$ cat src/rtl/cpu_sm_pkg.sv
// Shared types and constants for the CPU state machine bus-termination logic.
// Holds the termination FSM states, PORT_SIZE encodings and the default bus timeout.
package cpu_sm_pkg;

  typedef enum logic [1:0] {
    IDLE = 2'd0,
    WAIT = 2'd1,
    ACK  = 2'd2,
    ERR  = 2'd3
  } bus_state_e;

  localparam logic [1:0] PS_NONE = 2'b00;
  localparam logic [1:0] PS_BYTE = 2'b01;
  localparam logic [1:0] PS_WORD = 2'b10;
  localparam logic [1:0] PS_LONG = 2'b11;

  localparam int TIMEOUT_CYCLES_DFLT = 255;

  // Argument is the active-low pair {DSACK1_, DSACK0_}.
  function automatic logic [1:0] decode_port_size(input logic [1:0] dsack_n);
    case (dsack_n)
      2'b10:   return PS_BYTE;
      2'b01:   return PS_WORD;
      2'b00:   return PS_LONG;
      default: return PS_NONE;
    endcase
  endfunction

endpackage

$ cat src/rtl/cpu_sync.sv
// N-stage synchroniser for one asynchronous input, reset to a chosen inactive level.
// Latency: STAGES clocks from the first sampling edge to q_o.
module cpu_sync #(
  parameter int   STAGES   = 2,
  parameter logic INACTIVE = 1'b1
) (
  input  logic clk_i,
  input  logic rst_n_i,
  input  logic d_i,
  output logic q_o
);

  logic [STAGES-1:0] sync_q;

  always_ff @(posedge clk_i or negedge rst_n_i) begin
    if (!rst_n_i) begin
      sync_q <= {STAGES{INACTIVE}};
    end else begin
      sync_q <= {sync_q[STAGES-2:0], d_i};
    end
  end

  assign q_o = sync_q[STAGES-1];

endmodule

$ cat src/rtl/cpu_bus_term.sv
// Qualifies raw 68030 termination inputs (DSACK pair, STERM_, BERR_) for the CPU state machine.
// DSACK/BERR reach the outputs SYNC_STAGES+1 clocks after sampling, STERM 1 clock; a bus timeout raises BERR_.
module cpu_bus_term
  import cpu_sm_pkg::*;
#(
  parameter int SYNC_STAGES    = 2,
  parameter int TIMEOUT_CYCLES = TIMEOUT_CYCLES_DFLT
) (
  input  logic       SCLK,
  input  logic       _RST,
  input  logic       CYCLE_START,
  input  logic       CYCLE_END,
  input  logic       DSACK0_,
  input  logic       DSACK1_,
  input  logic       STERM_IN_,
  input  logic       BERR_IN_,
  output logic       DSACK,
  output logic       STERM_,
  output logic [1:0] PORT_SIZE,
  output logic       BERR_,
  output logic       TIMEOUT
);

  localparam logic [7:0] TO_LAST = 8'(TIMEOUT_CYCLES - 1);

  logic dsack0_s;
  logic dsack1_s;
  logic berr_s;

  cpu_sync #(.STAGES(SYNC_STAGES), .INACTIVE(1'b1)) u_sync_dsack0 (
    .clk_i(SCLK), .rst_n_i(_RST), .d_i(DSACK0_), .q_o(dsack0_s)
  );
  cpu_sync #(.STAGES(SYNC_STAGES), .INACTIVE(1'b1)) u_sync_dsack1 (
    .clk_i(SCLK), .rst_n_i(_RST), .d_i(DSACK1_), .q_o(dsack1_s)
  );
  cpu_sync #(.STAGES(SYNC_STAGES), .INACTIVE(1'b1)) u_sync_berr (
    .clk_i(SCLK), .rst_n_i(_RST), .d_i(BERR_IN_), .q_o(berr_s)
  );

  logic [1:0] pair_s;
  logic [1:0] pair_q;
  logic       sterm_q;
  logic       berr_q;
  logic       ds_qual;

  assign pair_s = {dsack1_s, dsack0_s};

  // pair_q is the previous synchronised pair; berr_q gives BERR the same extra clock.
  always_ff @(posedge SCLK or negedge _RST) begin
    if (!_RST) begin
      pair_q  <= 2'b11;
      sterm_q <= 1'b1;
      berr_q  <= 1'b1;
    end else begin
      pair_q  <= pair_s;
      sterm_q <= STERM_IN_;
      berr_q  <= berr_s;
    end
  end

  // Two matching samples reject the transient byte/word code seen while the lines skew.
  assign ds_qual = (pair_s != 2'b11) && (pair_s == pair_q);

  bus_state_e state_q, state_d;
  logic [7:0] cnt_q, cnt_d;
  logic [1:0] ps_q, ps_d;
  logic       by_sterm_q, by_sterm_d;
  logic       timeout_q, timeout_d;

  always_ff @(posedge SCLK or negedge _RST) begin
    if (!_RST) begin
      state_q    <= IDLE;
      cnt_q      <= 8'd0;
      ps_q       <= PS_NONE;
      by_sterm_q <= 1'b0;
      timeout_q  <= 1'b0;
    end else begin
      state_q    <= state_d;
      cnt_q      <= cnt_d;
      ps_q       <= ps_d;
      by_sterm_q <= by_sterm_d;
      timeout_q  <= timeout_d;
    end
  end

  always_comb begin
    state_d    = state_q;
    cnt_d      = cnt_q;
    ps_d       = ps_q;
    by_sterm_d = by_sterm_q;
    timeout_d  = timeout_q;
    if (CYCLE_END) begin
      state_d = IDLE;
    end else begin
      case (state_q)
        IDLE: begin
          if (CYCLE_START) begin
            state_d   = WAIT;
            cnt_d     = 8'd0;
            timeout_d = 1'b0;
          end
        end
        WAIT: begin
          if (!berr_q) begin
            state_d = ERR;
          end else if (!sterm_q) begin
            state_d    = ACK;
            ps_d       = PS_LONG;
            by_sterm_d = 1'b1;
          end else if (ds_qual) begin
            state_d    = ACK;
            ps_d       = decode_port_size(pair_s);
            by_sterm_d = 1'b0;
          end else if (cnt_q == TO_LAST) begin
            state_d   = ERR;
            timeout_d = 1'b1;
          end else begin
            cnt_d = cnt_q + 8'd1;
          end
        end
        default: begin
        end
      endcase
    end
  end

  assign DSACK     = (state_q == ACK) && !by_sterm_q;
  assign STERM_    = !((state_q == ACK) && by_sterm_q);
  assign PORT_SIZE = (state_q == ACK) ? ps_q : PS_NONE;
  assign BERR_     = (state_q != ERR);
  assign TIMEOUT   = timeout_q;

endmodule

$ cat config.mk
export PLATFORM = ihp-sg13g2
export DESIGN_NAME = cpu_bus_term
export DESIGN_NICKNAME = d
export VERILOG_FILES = /design/src/rtl/cpu_sm_pkg.sv /design/src/rtl/cpu_sync.sv /design/src/rtl/cpu_bus_term.sv
export SDC_FILE = /design/constraint.sdc
export NUM_CORES = 1
export LEC_CHECK = 0
export BUFFER_PORTS_ARGS = -buffer_cell sg13g2_buf_1
export CAP_MARGIN = 20
export CORE_MARGIN = 20
export CORE_UTILIZATION = 52
export CTS_CLUSTER_SIZE = 6
export DETAILED_ROUTE_END_ITERATION = 16
export PLACE_DENSITY = 0.82
export REMOVE_ABC_BUFFERS = 1
export SLEW_MARGIN = 20
export SYNTH_ARGS = -nofsm -noshare
export SYNTH_HDL_FRONTEND = slang
export SYNTH_HIERARCHICAL = 1
export SYNTH_SLANG_ARGS = --single-unit
export TNS_END_PERCENT = 50
$ cat constraint.sdc
create_clock -name SCLK -period 1.1 [get_ports SCLK]
set_clock_uncertainty 0.15 [all_clocks]
set_input_delay 0.165 -clock SCLK [delete_from_list [all_inputs] [get_ports SCLK]]
set_output_delay 0.165 -clock SCLK [all_outputs]
set_load 0.02 [all_outputs]
==> summary.md, run 1 <==
| Metric | Value |
|---|---|
| Status | complete, but fails checks |
| Violated checks | negative setup slack |
| Power per Cell Area | 761 nW/um^2 |
| Final Hold Fails | 0 |
| Peak VDD IR | 4830 uV |
| Critical Path End Type | flip-flop |
| Largest net degree at the start of global routing | 9 |
| Slew headroom | 89.3% |
| Post-synth top area share | 51.4% |
| HPWL after DPL | 3.22 mm |
| GRT Overall Usage | 5.86% |
| Post-route DRC | 0 |
| Sequential-to-total area share from yosys stat | 51.4% |
| Synth area leaders | dfrbpq_1, nand3_1, a22oi_1 |
| Clock root cell | buf_2 |
| Worst hold-check path type | in -> reg |
| Final WL | 4.49 mm |
| Total Power | 2110 uW |
| CP required | 1030 ps |
| Number of port buffers | 13 |
| Commonest non-fill, non-tap cells in the layout | buf_1, dfrbpq_1, buf_2 |
| First-pass GRT wire length | 7.25 mm |
| Nets | 204 |
| Placed cells | 179 |
| Critical Path Max Stage Delay | 190 ps |
| Final Cell Area | 2780 sq um |
| RD Place Congestion | 0.484 |
| Worst Min Path Start | CYCLE_START |
| Crit path buf inv count | 3 |
| Pins Over Slew Limit | 0 |
| CTS Buf Count | 5 |
| Vias per cell | 6.49 |
| Setup violators final | 18 |
| RSZ-0062 raised after global routing | yes |
| CTS tree | done |
| # rows | 16 |
| Slowest-stage cell, CP | dfrbpq_1 |
| Synthesized area per cell | 16.0 sq um |
| Vias in the first global route | 1194 |
| Max-fanout violation count | 0 |
| Final Cycle Share | 111% |
| Antenna violations before repair | 0 |
| Clock tree sinks | 24 |
| Starting Density | 57.5% |
| DRT iter0 DRCs | 95 |
| Worst slew pin tran | 268 ps |
| Die ar. | 11300 sq um |
| Post-synth top area cell | dfrbpq_1 |
| Fraction of layout cells with a size suffix above 1 | 17.0% |
| Critical path launch point | u_sync_dsack1/sync_q[1] |
| Gr ovfl total | 0 |
| CP Class | reg -> reg |
| Clock latency on the worst-skew pair | 210 ps |
| Lkg Pwr | 0.0923 uW |
| CP arrival | 1150 ps |
| Instance count of the mapped netlist | 143 |
| First drt pass iteration count | 4 |
| Clock tree buffer depth | 2 |
| Commonest non-fill, non-tap cell in the layout | buf_1 |
| Startpoint types | flip-flop |
| Ports | 14 |
| Die W | 106 um |
| Routed length per instance | 23.1 um |
| Core area | 3980 sq um |
| Synth cell types | 27 |
| Critical R2R Launch | u_sync_dsack1/sync_q[1] |
| Setup ws final | -122 ps |
| Crit Path Max Fanout | 6 |
| Flops & latches, synth | 24 |
| CTS H-tree depth | 2 |
| Top delay family on crit path | buffers and inverters |
| YS warnings | 6 |
| Die span in y | 106 um |
| Area Overhead vs Synth | 21.3% |
| # diodes | 0 |
| CP cell instances | inv_2 > buf_1 > nor2b_2 > a221oi_1 > buf_4 > nand4_1 > a22oi_1 |
| Peak Freq | 818 MHz |
| Post-Syn Area | 2290 sq um |
| Vias | 1259 |
| Clk pin slew, worst setup/hold paths | 70 ps |
| Placed cell areas | 2580 sq um |
| Period minus WS final | 1220 ps |
| Final non-filler cell total | 194 |
| Tapcell count | 0 |
| Antenna Nets Post-Route | 0 |
| Max Cap Viol | 0 |
area by class of cell:
class	count	area [sq um]
fillers	181	1200
flip-flops and latches	24	1180
multi-input cells	93	954
repair buffers	51	472
inverters	21	127
clock buffers	5	45.4
worst register-to-register path, stage delays in order (launching register included):
cell and delay, ps:
dfrbpq_1 190, inv_2 40, buf_1 110, nor2b_2 50
a221oi_1 160, buf_4 160, nand4_1 130, a22oi_1 120
final timing paths:
| check | endpoint | slack [ps] | depth (start not counted) |
|---|---|---|---|
| hold / removal | state_q[0] | 40 | 3 |
| setup reg to reg | cnt_q[6] | -120 | 7 |
| hold reg to reg | u_sync_dsack1/sync_q[1] | 50 | 0 |
| max in group asynchronous | pair_q[1] | 450 | 2 |
| setup / recovery | cnt_q[6] | -120 | 7 |
| min in group asynchronous | cnt_q[2] | 50 | 1 |
sequential cells by signal, summed over array words and instances, names as in the netlist:
signal	cells
ps_q	2
cnt_q	8
u_sync_dsack1/sync_q	2
pair_q	2
berr_q	1
u_sync_berr/sync_q	2
state_q	2
sterm_q	1
TIMEOUT	1
by_sterm_q	1
u_sync_dsack0/sync_q	2
where the power goes:
| part | switching [uW] | internal [uW] |
|---|---|---|
| logic | 268 | 185 |
| clock network | 177 | 91.2 |
| registers | 61.2 | 1330 |
| total | 505 | 1610 |
cell usage after synthesis:
cell type	number
a21o_1	7
a21oi_1	3
a221oi_1	2
a22oi_1	9
and2_1	6
and3_1	2
and4_1	2
buf_1	3
buf_2	1
buf_8	1
dfrbpq_1	24
inv_1	15
inv_2	6
nand2_1	8
nand2b_1	2
nand2b_2	1
nand3_1	12
nand4_1	8
nor2_1	7
nor2b_1	5
nor3_1	7
nor3_2	2
nor4_1	1
o21ai_1	6
or2_1	1
or3_1	1
xor2_1	1
what timing repair did:
item                       CTS  global route
resized for setup            8             4
pin swaps                    9             6
hold buffers                 4             0
setup buffers                4             2
hold endpoints to repair     4             0
setup endpoints to repair   18            19
logic make-up after synthesis:
kind of cell	share of synthesized area [%]
buffers and inverters	7.85
AO/OA/AOI/OAI	13.0
flip-flops	51.4
AND/OR/NAND/NOR	27.1
XOR/XNOR	0.635
per-stage QoR:
stage                     TNS [ps]  util (%)  worst slack, ps  hold slack (ps)
after detailed placement      -705      64.8             -106             34.2
after CTS                     -991      68.7            -89.6             33.1
after global placement        -149      64.8            -41.8             34.5
after floorplan              -1820         -             -198             33.6
final                        -1310      69.8             -122             43.1
after global routing         -2780      69.8             -212             31.6
layer usage:
layer   routed length (um)  vias to the layer above  global-route usage (%)
Metal4                 420                        4                   0.439
Metal1                   -                      617                       -
Metal2                2140                      557                    14.9
Metal5                  12                        -                       0
Metal3                1920                       81                    8.92
No activity file was read; power rests on OpenSTA's default activity.
==> run 2: changes to the inputs <==
--- a/config.mk
+++ b/config.mk
@@ -6,12 +6,13 @@
 export NUM_CORES = 1
 export LEC_CHECK = 0
 export BUFFER_PORTS_ARGS = -buffer_cell sg13g2_buf_1
-export CAP_MARGIN = 20
+export CAP_MARGIN = 5
 export CORE_MARGIN = 20
 export CORE_UTILIZATION = 52
 export CTS_CLUSTER_SIZE = 6
 export DETAILED_ROUTE_END_ITERATION = 16
 export PLACE_DENSITY = 0.82
+export RECOVER_POWER = 25
 export REMOVE_ABC_BUFFERS = 1
 export SLEW_MARGIN = 20
 export SYNTH_ARGS = -nofsm -noshare
==> run 2 against run 1 <==
- the run still ends with negative setup slack unresolved
- register-to-register slack about the same
- setup slack worse by 7.2 ps
- fmax decreased by 0.58%
- die area is the same
- via count up 0.40%
- clock-buffer cell count is the same
- sequential cell count unchanged
- routed wire length grew 0.53%
- hold slack worse by 3.4 ps
- first-iteration DRC count shrank 14%
==> summary.md, run 2 (synthesized netlist as in run 1, its figures left out) <==
| Metric | Value |
|---|---|
| Post-route DRC | 0 (unchanged) |
| Core area | 3980 sq um (unchanged) |
| Clock root cell | buf_2 (unchanged) |
| Period minus WS final | 1230 ps (was 1220 ps) |
| Critical Path End Type | flip-flop (unchanged) |
| Max-fanout violation count | 0 (unchanged) |
| Clock tree sinks | 24 (unchanged) |
| RSZ-0062 raised after global routing | yes (unchanged) |
| RD Place Congestion | 0.484 (unchanged) |
| Crit Path Max Fanout | 6 (unchanged) |
| CTS Buf Count | 5 (unchanged) |
| Peak VDD IR | 4870 uV (was 4830 uV) |
| Critical path launch point | u_sync_dsack1/sync_q[1] (unchanged) |
| Antenna Nets Post-Route | 0 (unchanged) |
| Tapcell count | 0 (unchanged) |
| Vias per cell | 6.52 (was 6.49) |
| CP required | 1020 ps (was 1030 ps) |
| FF-to-FF setup slack | -130 ps (was -120 ps) |
| R2R cell count | 8 (was 7) |
| Clock latency on the worst-skew pair | 210 ps (about the same) |
| DRT iter0 DRCs | 82 (was 95) |
| Nets | 204 (unchanged) |
| Clk pin slew, worst setup/hold paths | 80 ps (was 70 ps) |
| Final Cycle Share | 112% (was 111%) |
| Violated checks | negative setup slack (unchanged) |
| # diodes | 0 (unchanged) |
| Startpoint types | flip-flop (unchanged) |
| CP arrival | 1150 ps (about the same) |
| First-pass GRT wire length | 7.25 mm (unchanged) |
| Final Util | 69.7% (was 69.8%) |
| Largest net degree at the start of global routing | 9 (unchanged) |
| Setup violators final | 18 (unchanged) |
| Top reg by flops | cnt_q (unchanged) |
| Worst Setup EP | cnt_q[0] (was cnt_q[6]) |
| Die ar. | 11300 sq um (unchanged) |
| Power per Cell Area | 764 nW/um^2 (was 761 nW/um^2) |
| First drt pass iteration count | 4 (unchanged) |
| Slew headroom | 89.5% (was 89.3%) |
| Clock tree buffer depth | 2 (unchanged) |
| Routed length per instance | 23.3 um (was 23.1 um) |
| Starting Density | 57.5% (unchanged) |
| Max Cap Viol | 0 (unchanged) |
| Fraction of layout cells with a size suffix above 1 | 15.5% (was 17.0%) |
| Die W | 106 um (unchanged) |
| GRT Overall Usage | 5.86% (unchanged) |
| Placed cell areas | 2580 sq um (unchanged) |
| Antenna violations before repair | 0 (unchanged) |
| Number of port buffers | 13 (unchanged) |
| Final WL | 4.51 mm (was 4.49 mm) |
| Status | complete, but fails checks (unchanged) |
| Critical R2R Launch | u_sync_dsack1/sync_q[1] (unchanged) |
| Final Hold Fails | 0 (unchanged) |
| Pins Over Slew Limit | 0 (unchanged) |
| Peak Freq | 814 MHz (was 818 MHz) |
| Worst slew pin tran | 264 ps (was 268 ps) |
| Setup ws final | -129 ps (was -122 ps) |
| Worst hold-check path type | in -> async (was in -> reg) |
| CP Class | reg -> reg (unchanged) |
| CTS tree | done (unchanged) |
| Commonest non-fill, non-tap cell in the layout | buf_1 (unchanged) |
| Final non-filler cell total | 194 (unchanged) |
| Gr ovfl total | 0 (unchanged) |
| Vias | 1264 (was 1259) |
| Die span in y | 106 um (unchanged) |
| RR Endpoint | cnt_q[0] (was cnt_q[6]) |
| Commonest non-fill, non-tap cells in the layout | buf_1, dfrbpq_1, inv_1 (was buf_1, dfrbpq_1, buf_2) |
| Pre-CTS setup slack | -106 ps (unchanged) |
| HPWL after DPL | 3.22 mm (unchanged) |
| Ports | 14 (unchanged) |
| # rows | 16 (unchanged) |
| Lkg Pwr | 0.0921 uW (was 0.0923 uW) |
| Area Overhead vs Synth | 21.1% (was 21.3%) |
| Final Cell Area | 2770 sq um (was 2780 sq um) |
| CTS H-tree depth | 2 (unchanged) |
| Placed cells | 179 (unchanged) |
| Vias in the first global route | 1194 (unchanged) |
| Max reg flops | 8 (unchanged) |
run 2: changes by cell type in the layout (fill, tap and decap cells not counted):
cell | previous run | this run
buf_1 | 33 | 34
inv_1 | 14 | 16
inv_2 | 7 | 5
buf_2 | 15 | 14
run 2: report_power, final:
group / internal (uW) / switching, uW
sequential: 1330 / 62.5
clock: 91.2 / 180
combinational: 184 / 269
total: 1610 / 511
run 2: worst min path at each step:
stage                                    endpoint  slack (ps)  depth (start not counted)
after floorplan             u_sync_berr/sync_q[1]          30                          0
after global placement    u_sync_dsack1/sync_q[1]          30                          0
after detailed placement  u_sync_dsack1/sync_q[1]          30                          0
after CTS                              state_q[0]          30                          3
after global routing                   state_q[0]          30                          3
final                                    cnt_q[2]          40                          1
run 2: per-layer routing:
| layer | vias up | GRT usage (%) | part of all wire [%] | routed length [um] |
|---|---|---|---|---|
| Metal5 | - | 0 | 0.022 | 1 |
| Metal4 | 2 | 0.439 | 8.0 | 363 |
| Metal3 | 81 | 8.92 | 43 | 1940 |
| Metal2 | 563 | 14.9 | 49 | 2210 |
| Metal1 | 618 | - | - | - |
run 2: timing repair:
action                                  CTS  global route
hold endpoints to repair                  4             0
hold buffers                              4             0
gates resized for setup                   8             4
setup buffers                             4             2
endpoints found under the setup margin   18            19
pin swaps                                 9             6
run 2: stage by stage:
| stage | power (uW) | hold WS [ps] | TNS [ps] |
|---|---|---|---|
| 2_1_floorplan | 1640 | 33.6 | -1820 |
| 3_3_place_gp | 1800 | 34.5 | -149 |
| 3_5_place_dp | 1820 | 34.2 | -705 |
| 4_1_cts | 2100 | 33.1 | -991 |
| 5_1_grt | 2200 | 31.6 | -2780 |
| 6_report | 2120 | 39.6 | -1420 |
run 2: layout make-up:
| type | instances | area, sq um |
|---|---|---|
| clock buffer | 5 | 45.4 |
| fill | 184 | 1210 |
| inverter | 21 | 123 |
| multi-input combinational | 93 | 954 |
| sequential | 24 | 1180 |
| timing repair buffer | 51 | 470 |
run 2: worst max-delay path: stages, from the launching register on:
cell and delay, ps:
dfrbpq_1 190, inv_2 40, buf_1 110, nor2b_2 50
a221oi_1 170, buf_4 160, buf_8 80, nand3_1 70
a22oi_1 90
